--- src/rtl/lab06_frame_driver.sv ---
// Frame initiator for the lab06 number-stream core: plays a latched nibble frame,
// waits for the single result beat and keeps pass/fail/timeout self-test statistics.
//
// state  | meaning
// IDLE   | waiting for start
// SEND   | one nibble beat per cycle toward the core
// WAIT   | waiting for the result beat, wait counter running
// REPORT | done pulse, statistics already updated
module lab06_frame_driver #(
    parameter int FRAME_LEN = 4,
    parameter int TIMEOUT   = 16
) (
    input  logic                     clk,
    input  logic                     rst_n,
    input  logic                     start,
    input  logic [4*FRAME_LEN-1:0]   frame_data,
    input  logic [1:0]               frame_mode,
    input  logic signed [5:0]        exp_result,
    output logic                     busy,
    output logic                     in_valid,
    output logic [3:0]               in_number,
    output logic [1:0]               mode,
    input  logic                     out_valid,
    input  logic signed [5:0]        out_result,
    output logic                     done,
    output logic                     pass,
    output logic                     timeout,
    output logic signed [5:0]        got_result,
    output logic [7:0]               pass_cnt,
    output logic [7:0]               fail_cnt
);

    typedef enum logic [1:0] {IDLE, SEND, WAIT, REPORT} state_t;

    state_t                   state_q, state_d;
    logic [3:0]               beat_q, beat_d;
    logic [7:0]               wait_q, wait_d;
    logic [4*FRAME_LEN-1:0]   shift_q, shift_d;
    logic signed [5:0]        exp_q, exp_d;

    logic                     busy_d, in_valid_d, done_d, pass_d, timeout_d;
    logic [3:0]               in_number_d;
    logic [1:0]               mode_d;
    logic signed [5:0]        got_d;
    logic [7:0]               pass_cnt_d, fail_cnt_d;

    always_comb begin
        state_d     = state_q;
        beat_d      = beat_q;
        wait_d      = wait_q;
        shift_d     = shift_q;
        exp_d       = exp_q;
        busy_d      = busy;
        in_valid_d  = 1'b0;
        in_number_d = 4'd0;
        mode_d      = 2'd0;
        done_d      = 1'b0;
        pass_d      = pass;
        timeout_d   = timeout;
        got_d       = got_result;
        pass_cnt_d  = pass_cnt;
        fail_cnt_d  = fail_cnt;

        case (state_q)
            IDLE: begin
                busy_d = 1'b0;
                if (start) begin
                    state_d     = SEND;
                    beat_d      = 4'd0;
                    busy_d      = 1'b1;
                    in_valid_d  = 1'b1;
                    in_number_d = frame_data[3:0];
                    mode_d      = frame_mode;
                    shift_d     = frame_data >> 4;
                    exp_d       = exp_result;
                    pass_d      = 1'b0;
                    timeout_d   = 1'b0;
                    got_d       = 6'sd0;
                end
            end
            SEND: begin
                // Outputs always show the beat of the current cycle, so the next
                // nibble is fetched from the shift register one edge ahead.
                if (beat_q == 4'(FRAME_LEN - 1)) begin
                    state_d = WAIT;
                    wait_d  = 8'd0;
                end else begin
                    beat_d      = beat_q + 4'd1;
                    in_valid_d  = 1'b1;
                    in_number_d = shift_q[3:0];
                    shift_d     = shift_q >> 4;
                end
            end
            WAIT: begin
                if (out_valid) begin
                    state_d   = REPORT;
                    done_d    = 1'b1;
                    got_d     = out_result;
                    pass_d    = (out_result == exp_q);
                    timeout_d = 1'b0;
                    if (out_result == exp_q) begin
                        if (pass_cnt != 8'hFF) pass_cnt_d = pass_cnt + 8'd1;
                    end else begin
                        if (fail_cnt != 8'hFF) fail_cnt_d = fail_cnt + 8'd1;
                    end
                end else if (wait_q + 8'd1 == 8'(TIMEOUT)) begin
                    state_d   = REPORT;
                    done_d    = 1'b1;
                    got_d     = 6'sd0;
                    pass_d    = 1'b0;
                    timeout_d = 1'b1;
                    if (fail_cnt != 8'hFF) fail_cnt_d = fail_cnt + 8'd1;
                end else begin
                    wait_d = wait_q + 8'd1;
                end
            end
            REPORT: begin
                state_d = IDLE;
                busy_d  = 1'b0;
            end
            default: begin
                state_d = IDLE;
                busy_d  = 1'b0;
            end
        endcase
    end

    always_ff @(posedge clk) begin
        if (!rst_n) begin
            state_q    <= IDLE;
            beat_q     <= 4'd0;
            wait_q     <= 8'd0;
            shift_q    <= '0;
            exp_q      <= 6'sd0;
            busy       <= 1'b0;
            in_valid   <= 1'b0;
            in_number  <= 4'd0;
            mode       <= 2'd0;
            done       <= 1'b0;
            pass       <= 1'b0;
            timeout    <= 1'b0;
            got_result <= 6'sd0;
            pass_cnt   <= 8'd0;
            fail_cnt   <= 8'd0;
        end else begin
            state_q    <= state_d;
            beat_q     <= beat_d;
            wait_q     <= wait_d;
            shift_q    <= shift_d;
            exp_q      <= exp_d;
            busy       <= busy_d;
            in_valid   <= in_valid_d;
            in_number  <= in_number_d;
            mode       <= mode_d;
            done       <= done_d;
            pass       <= pass_d;
            timeout    <= timeout_d;
            got_result <= got_d;
            pass_cnt   <= pass_cnt_d;
            fail_cnt   <= fail_cnt_d;
        end
    end

endmodule

--- config.mk ---
export PLATFORM = ihp-sg13g2
export DESIGN_NAME = lab06_frame_driver
export DESIGN_NICKNAME = d
export VERILOG_FILES = /design/src/rtl/lab06_frame_driver.sv
export SDC_FILE = /design/constraint.sdc
export NUM_CORES = 1
export LEC_CHECK = 0
export BUFFER_PORTS_ARGS = -buffer_cell sg13g2_buf_4
export CORE_ASPECT_RATIO = 1.4
export CORE_UTILIZATION = 42
export CTS_CLUSTER_DIAMETER = 150
export CTS_CLUSTER_SIZE = 8
export DETAILED_ROUTE_END_ITERATION = 8
export HOLD_SLACK_MARGIN = 0.02
export PLACE_DENSITY = 0.62
export SLEW_MARGIN = 20
export SYNTH_ARGS = -nofsm -noshare
export SYNTH_HDL_FRONTEND = slang
export SYNTH_SLANG_ARGS = --single-unit
export TNS_END_PERCENT = 5
--- constraint.sdc ---
create_clock -name clk -period 1.27 [get_ports clk]
set_input_delay 0.254 -clock clk [delete_from_list [all_inputs] [get_ports clk]]
set_output_delay 0.254 -clock clk [all_outputs]
set_load 0.02 [all_outputs]
--- ihp-sg13g2_excerpts/config.mk ---
# Some lines of ihp-sg13g2/config.mk
# The design's config.mk overrides what is set with ?=.
export DONT_USE_CELLS += \
sg13g2_lgcp_1 \
sg13g2_sighold \
sg13g2_slgcp_1 \
sg13g2_dfrbp_2
export CORE_MARGIN ?= 17.5
export PLACE_DENSITY ?= 0.65
export MIN_ROUTING_LAYER    ?= Metal2
export MAX_ROUTING_LAYER    ?= Metal5
--- ihp-sg13g2_excerpts/tech.lef ---
# Some lines of ihp-sg13g2/lef/sg13g2_tech.lef
LAYER Metal2
  TYPE ROUTING ;
  DIRECTION VERTICAL ;
  PITCH 0.48 ;
  WIDTH 0.20 ;
END Metal2
LAYER Metal3
  TYPE ROUTING ;
  DIRECTION HORIZONTAL ;
  PITCH 0.42 ;
  WIDTH 0.20 ;
END Metal3
LAYER Metal4
  TYPE ROUTING ;
  DIRECTION VERTICAL ;
  PITCH 0.48 ;
  WIDTH 0.20 ;
END Metal4
LAYER Metal5
  TYPE ROUTING ;
  DIRECTION HORIZONTAL ;
  PITCH 0.42 ;
  WIDTH 0.20 ;
END Metal5
# Some lines of ihp-sg13g2/lef/sg13g2_stdcell.lef
SITE CoreSite
  CLASS CORE ;
  SIZE 0.48 BY 3.78 ;
END CoreSite
--- ihp-sg13g2_excerpts/setRC.tcl ---
# Some lines of ihp-sg13g2/setRC.tcl
# kohm/um and pF/um, for estimates until the routed wires are extracted.
set_layer_rc -layer Metal2 -resistance 2.53519E-03 -capacitance 1.69121E-04
set_layer_rc -layer Metal3 -resistance 1.54329E-03 -capacitance 1.82832E-04
set_layer_rc -layer Metal4 -resistance 6.31424E-04 -capacitance 1.66454E-04
set_layer_rc -layer Metal5 -resistance 6.84051E-04 -capacitance 8.57431E-05
set_wire_rc -signal -resistance 2.07259E-03 -capacitance 1.73072E-04
set_wire_rc -clock -resistance 2.48603E-03 -capacitance 1.44812E-04
--- ihp-sg13g2_excerpts/cells.lib ---
/* An excerpt, not the whole library; the values are those that the flow read. Cells: for some kinds
   of gate, the type with the most total area after synthesis. Some cells of the worst setup path
   after layout are included. Some of that path's arcs have their delay table, with only the index
   points near the path's slews and loads. Of an arc's conditions, only those that set its delay on
   the path are kept. Everything else is left out. */
/* ihp-sg13g2/lib/sg13g2_stdcell_typ_1p20V_25C.lib */
library (sg13g2_stdcell_typ_1p20V_25C) {
  delay_model : table_lookup;
  capacitive_load_unit (1,pf);
  leakage_power_unit : "1pW";
  time_unit : "1ns";
  voltage_unit : "1V";
  nom_temperature : 25;
  nom_voltage : 1.2;
  operating_conditions (sg13g2_stdcell_typ_1p20V_25C) {
    process : 1;
    temperature : 25;
    voltage : 1.2;
  }
  lu_table_template (TIMING_DELAY_7x7ds1) {
    variable_1 : input_net_transition;
    variable_2 : total_output_net_capacitance;
  }
  cell (sg13g2_a21oi_1) {
    area : 9.072;
    cell_leakage_power : 114.477;
    pin (Y) {
      direction : "output";
      function : "!((A1*A2)+B1)";
    }
    pin (A1) {
      direction : "input";
      capacitance : 0.00301392;
    }
    pin (A2) {
      direction : "input";
      capacitance : 0.00304949;
    }
    pin (B1) {
      direction : "input";
      capacitance : 0.00287829;
    }
  }
  cell (sg13g2_and2_1) {
    area : 9.072;
    pin (X) {
      direction : "output";
      function : "(A*B)";
      timing () {
        related_pin : "B";
        timing_sense : positive_unate;
        timing_type : combinational;
        cell_fall (TIMING_DELAY_7x7ds1) {
          index_1 ("0.0186, 0.0966");
          index_2 ("0.001, 0.0234");
          values ( \
            "0.0614448, 0.117965", \
            "0.0973659, 0.155017" \
          );
        }
      }
    }
    pin (A) {
      direction : "input";
      capacitance : 0.00254256;
    }
    pin (B) {
      direction : "input";
      capacitance : 0.00253612;
    }
  }
  cell (sg13g2_and3_2) {
    area : 12.7008;
    pin (X) {
      direction : "output";
      function : "(A*B*C)";
      timing () {
        related_pin : "C";
        timing_sense : positive_unate;
        timing_type : combinational;
        cell_rise (TIMING_DELAY_7x7ds1) {
          index_1 ("0.0186, 0.0966");
          index_2 ("0.001, 0.0468, 0.078");
          values ( \
            "0.125011, 0.213921, 0.259106", \
            "0.155033, 0.24422, 0.289768" \
          );
        }
      }
    }
    pin (A) {
      direction : "input";
      capacitance : 0.00255446;
    }
    pin (B) {
      direction : "input";
      capacitance : 0.00252396;
    }
    pin (C) {
      direction : "input";
      capacitance : 0.00252784;
    }
  }
  cell (sg13g2_and4_1) {
    area : 14.5152;
    pin (X) {
      direction : "output";
      function : "(A*B*C*D)";
      timing () {
        related_pin : "C";
        timing_sense : positive_unate;
        timing_type : combinational;
        cell_rise (TIMING_DELAY_7x7ds1) {
          index_1 ("0.174, 0.3294");
          index_2 ("0.001, 0.0234, 0.039");
          values ( \
            "0.185561, 0.270213, 0.315775", \
            "0.219531, 0.307341, 0.353256" \
          );
        }
      }
    }
    pin (A) {
      direction : "input";
      capacitance : 0.00236977;
    }
    pin (B) {
      direction : "input";
      capacitance : 0.00249579;
    }
    pin (C) {
      direction : "input";
      capacitance : 0.00249119;
    }
    pin (D) {
      direction : "input";
      capacitance : 0.00249915;
    }
  }
  cell (sg13g2_dfrbpq_1) {
    area : 48.9888;
    cell_leakage_power : 510.516;
    pin (Q) {
      direction : "output";
      function : "IQ";
      timing () {
        related_pin : "CLK";
        timing_sense : non_unate;
        timing_type : rising_edge;
        cell_rise (TIMING_DELAY_7x7ds1) {
          index_1 ("0.0186, 0.0966");
          index_2 ("0.0234, 0.039, 0.0648");
          values ( \
            "0.221556, 0.264872, 0.336742", \
            "0.259702, 0.303134, 0.374646" \
          );
        }
      }
    }
    pin (CLK) {
      direction : "input";
      capacitance : 0.00276968;
    }
    pin (D) {
      direction : "input";
      capacitance : 0.00141962;
    }
    pin (RESET_B) {
      direction : "input";
      capacitance : 0.00508666;
    }
    ff (IQ,IQN) {
      clear : "RESET_B'";
      clocked_on : "CLK";
      next_state : "D";
    }
  }
  cell (sg13g2_mux2_1) {
    area : 18.144;
    cell_leakage_power : 246.339;
    pin (X) {
      direction : "output";
      function : "(!S*A0)+(S*A1)";
      timing () {
        related_pin : "S";
        timing_sense : negative_unate;
        timing_type : combinational;
        when : "(A0 * !A1)";
        cell_fall (TIMING_DELAY_7x7ds1) {
          index_1 ("0.0186, 0.0966");
          index_2 ("0.001, 0.0234");
          values ( \
            "0.138607, 0.204684", \
            "0.171992, 0.237997" \
          );
        }
      }
    }
    pin (A0) {
      direction : "input";
      capacitance : 0.00278055;
    }
    pin (A1) {
      direction : "input";
      capacitance : 0.00288461;
    }
    pin (S) {
      direction : "input";
      capacitance : 0.00505031;
    }
  }
  cell (sg13g2_nand2_1) {
    area : 7.2576;
    cell_leakage_power : 81.2456;
    pin (Y) {
      direction : "output";
      function : "!(A*B)";
    }
    pin (A) {
      direction : "input";
      capacitance : 0.00288593;
    }
    pin (B) {
      direction : "input";
      capacitance : 0.00297812;
    }
  }
  cell (sg13g2_nor2_1) {
    area : 7.2576;
    cell_leakage_power : 82.9235;
    pin (Y) {
      direction : "output";
      function : "!(A+B)";
    }
    pin (A) {
      direction : "input";
      capacitance : 0.00304068;
    }
    pin (B) {
      direction : "input";
      capacitance : 0.00291906;
    }
  }
  cell (sg13g2_nor2b_2) {
    area : 12.7008;
    pin (Y) {
      direction : "output";
      function : "!(A+!B_N)";
      timing () {
        related_pin : "B_N";
        timing_sense : positive_unate;
        timing_type : combinational;
        cell_rise (TIMING_DELAY_7x7ds1) {
          index_1 ("0.0966, 0.174");
          index_2 ("0.001, 0.0468, 0.078");
          values ( \
            "0.116584, 0.252127, 0.34221", \
            "0.14183, 0.278166, 0.368214" \
          );
        }
      }
    }
    pin (A) {
      direction : "input";
      capacitance : 0.00567165;
    }
    pin (B_N) {
      direction : "input";
      capacitance : 0.00268047;
    }
  }
}
### The excerpt's cells in the synthesized netlist

Instances and area
* dfrbpq_1: count 65, total area 3184.3 µm²
* a21oi_1: count 44, total area 399.2 µm²
* nand2_1: count 41, total area 297.6 µm²
* nor2_1: count 40, total area 290.3 µm²
* mux2_1: count 8, total area 145.2 µm²
* and2_1: count 14, total area 127.0 µm²
* and4_1: count 6, total area 87.1 µm²
* and3_2: count 1, total area 12.7 µm²
* nor2b_2: count 1, total area 12.7 µm²
* types not in the excerpt (26): count 138, total area 1445.4 µm²
* total: count 358, total area 6001.3 µm²

### Slew, load and delay along the final worst setup path

Loads are pin plus wire capacitance. Wire resistance can move a delay away from a plain table lookup.

* path type: register to register
* launch clock arrival: 0.2891 ns

Arcs
* dfrbpq_1: timing arc CLK to Q, edge in and out rise to rise, input wire delay 0.0000 ns, input slew 0.0279 ns, load capacitance 0.0261 pF, cell delay 0.2333 ns
* nor2b_2: timing arc B_N to Y, edge in and out rise to rise, input wire delay 0.0002 ns, input slew 0.1116 ns, load capacitance 0.0387 pF, cell delay 0.2328 ns
* and4_1: timing arc C to X, edge in and out rise to rise, input wire delay 0.0007 ns, input slew 0.1806 ns, load capacitance 0.0036 pF, cell delay 0.1969 ns
* and3_2: timing arc C to X, edge in and out rise to rise, input wire delay 0.0000 ns, input slew 0.0424 ns, load capacitance 0.0211 pF, cell delay 0.1730 ns
* mux2_1: timing arc S to X, edge in and out rise to fall, input wire delay 0.0003 ns, input slew 0.0668 ns, load capacitance 0.0039 pF, cell delay 0.1677 ns
* and2_1: timing arc B to X, edge in and out fall to fall, input wire delay 0.0000 ns, input slew 0.0384 ns, load capacitance 0.0019 pF, cell delay 0.0730 ns

* arrival: 1.3670 ns
* required time: 1.4489 ns
* setup slack: 0.0819 ns

==> summary.md <==
| Metric | Value |
|---|---|
| Status | finished, violations left |
| Failing checks | fanout limit |
| Max-Cap Viols | 0 |
| Commonest non-fill, non-tap cell in the layout | buf_4 |
| Grt ovf | 0 |
| Power share of the clock group | 45.8% |
| Hold Crit Class | in -> reg |
| Mapped cell area | 6000 um^2 |
| Crit path largest cell delay | 0.23 ns |
| Slew margin rel. | 87.2% |
| Worst skew pair latency | approximately 0.29 ns |
| Filler instances | between 700 and 800 |
| Die area | approximately 24000 um^2 |
| Slowest cell on the critical path | dfrbpq_1 |
| Combinational power share | 5.1% |
| Fraction of layout cells with a size suffix above 1 | 19.0% |
| Starting Density | between 40% and 50% |
| CTS Buf Count | 17 |
| Fmax | 842 MHz |
| Post-synthesis cell type count | 35 |
| RD Place Congestion | 0.500 |
| CTS tree | done |
| Detailed-route via count | 2916 |
| Die W | around 140 um |
| Cell Pwr Density | 696 nW/um^2 |
| LEAKAGE | roughly 400 nW |
| Sequential area share after synthesis | 53.1% |
| Most frequent cells in the layout | buf_4 (67), dfrbpq_1 (65), tiehi (65), a21oi_1 (44), nand2_1 (41) |
| Initial antenna violation count | 0 |
| Nets@finish | 562 |
| Ant diodes | 0 |
| Final Skew | approximately 0.0051 ns |
| DRC violations left | 0 |
| Crit Path Class | reg -> reg |
| Fin crit period | 1.19 ns |
| YS warnings | 1 |
| #FFs+latches synth | 65 |
| Worst hold slack | around 0.13 ns |
| Core area | 14000 um^2 |
| Net Sw Power | 0.946 mW |
| Syn_area_per_cell | 16.8 um^2 |
| Max-fanout violation count | 1 |
| Place WS | -0.0500 ns |
| Fin. max-slew vios | 0 |
| Iteration-0 DRC Markers | between 150 and 200 |
| # Post-CTS Setup Buffers | 0 |
| Setup WS post-layout | 0.0819 ns |
| CTS sink count | 65 |
| Switching Share | between 10% and 20% |
| First-pass GRT wire length | 18600 um |
| Critical Path, Cell by Cell | nor2b_2 > and4_1 > and3_2 > mux2_1 > and2_1 |
| Detailed-router iteration count before antenna repair | 4 |
| Row count | 37 |
| Worst R2R Path Depth | 5 |
| Worst vdd ir | ~5.3 mV |
| Gr usage total | under 10% |
| WP data arrival | 1.37 ns |
| Die H | 176 um |
| Clock tree buffer depth | 2 |
| RSZ-0062 raised after global routing | no |
| Largest net degree at the start of global routing | 17 |
| Setup-failing EPs final | 0 |
| Port Buf Inserts | 66 |
| Critical path endpoint category | register |
| # resized after CTS | 0 |
| Worst hold stages | 2 |
| Total power | 5.83 mW |
| Gate Count Post-Synth | around 360 |
| Vias in the first global route | 2960 |
| Final ANT Viol Nets | 0 |
| H-Tree Level Count | 4 |
| Wire per inst | 21.4 um |
| Tcrit/Tclk final | roughly 94% |
| Layout Area Growth over Synthesis | 39.6% |
| Register share of total power | 49.1% |
| Slew @ Worst Pin | 0.322 ns |
| Clk root buf | buf_8 |
| Hpwl dp | slightly above 9000 um |
| CP Max Fanout | 6 |
| Tapcell Cnt | 0 |
| Nature of the critical path startpoint | register |
| IO Pins | 67 |
| CTS Hold Bufs | 0 |
| Hold Fails Final Rpt | 0 |
| Worst Path Required | 1.45 ns |
| WL final | 11600 um |
| Via/cell ratio | 5.39 |
| Synth Flop Type | dfrbpq_1 |
| Worst-path clk slew | 0.03 ns |
| Internal | 4.89 mW |
[power groups by stage]
stage | combinational, mW | sequential (mW) | clock (mW)
after floorplan | 0.149 | 2.89 | 0
after global placement | 0.291 | 2.89 | 0
after detailed placement | 0.293 | 2.89 | 0
after CTS | 0.294 | 2.87 | 2.72
after global routing | 0.332 | 2.87 | 2.81
final | 0.296 | 2.87 | 2.67
[logic make-up (layout without fill, tap and decap cells)]
kind of cell / count (synthesis) / count (layout) / synth area share [%]
other: 1 / 65 / 0.121
xor gates and xnor gates: 7 / 7 / 1.69
AOI/OAI and AO/OA: 84 / 84 / 13.7
and+or+nand+nor: 160 / 160 / 24.6
DFF: 65 / 65 / 53.1
muxes: 8 / 8 / 2.42
buffers and inverters: 33 / 152 / 4.38
[cell usage after synthesis (all sizes together) (4+ instances only)]
master | number | share of area (%)
nand2 | 41 | 5.0
a21oi | 46 | 7.1
a22oi | 19 | 3.4
nand3 | 14 | 2.1
o21ai | 16 | 2.4
nor2 | 41 | 5.0
and4 | 6 | 1.5
xor2 | 6 | 1.5
mux2 | 8 | 2.4
nand4 | 5 | 0.91
buf | 19 | 3.1
nand2b | 5 | 0.85
inv | 14 | 1.3
dfrbpq | 65 | 53
and3 | 7 | 1.5
nor4 | 5 | 1.8
nand3b | 4 | 0.85
and2 | 14 | 2.1
nor3 | 11 | 1.8
[path summary, 6_finish.rpt]
check                                              from                        to  slack [ns]
worst min-delay path                      frame_mode[0]        mode[0]$_SDFF_PN0_        0.13
worst min register to register  shift_q[8]$_SDFFE_PN0P_   shift_q[8]$_SDFFE_PN0P_        0.30
worst max-delay path            state_q[1]$_SDFFE_PN0P_  pass_cnt[5]$_SDFFE_PN0P_        0.08
worst max register to register  state_q[1]$_SDFFE_PN0P_  pass_cnt[5]$_SDFFE_PN0P_        0.08
[area by class of cell]
class                           instances  area [um^2]  share of cell area [%]
Tie cell                               65          472                    5.63
Multi-Input combinational cell        259         2550                    30.4
Sequential cell                        65         3180                    38.0
Timing Repair Buffer                  106         1270                    15.1
Clock buffer                           17          749                    8.95
Clock inverter                         15         81.6                   0.975
Inverter                               14         76.2                   0.910
[worst max-delay path: cells and delay by family (launching register included)]
kind,cells,cell delay [ns]
flip-flops,1,0.23
multiplexers,1,0.17
AND/OR/NAND/NOR,4,0.67
[per-stage QoR]
step	instance area, um^2	setup TNS [ns]	util [%]	instances
floorplan	6470	0	-	422
global placement	7550	-0.132	53.8	509
detailed placement	7550	-0.184	53.8	509
CTS	8380	0	59.7	541
global route	8380	0	59.7	541
finish	8380	0	59.7	541
[state kept, by name (all words and copies together), names as in the netlist, 2 cells and up]
signal / cells
wait_q: 8
exp_q: 6
shift_q: 12
mode: 2
got_result: 6
beat_q: 4
in_number: 4
pass_cnt: 8
state_q: 2
fail_cnt: 8
[layer usage]
layer,wire (um),track usage [%],vias up
Metal2,6840,18.4,1277
Metal5,5,0,-
Metal3,4560,10.1,43
Metal4,191,0.0567,2
Metal1,-,-,1594
Note: power is estimated with default switching activity, not from simulation.
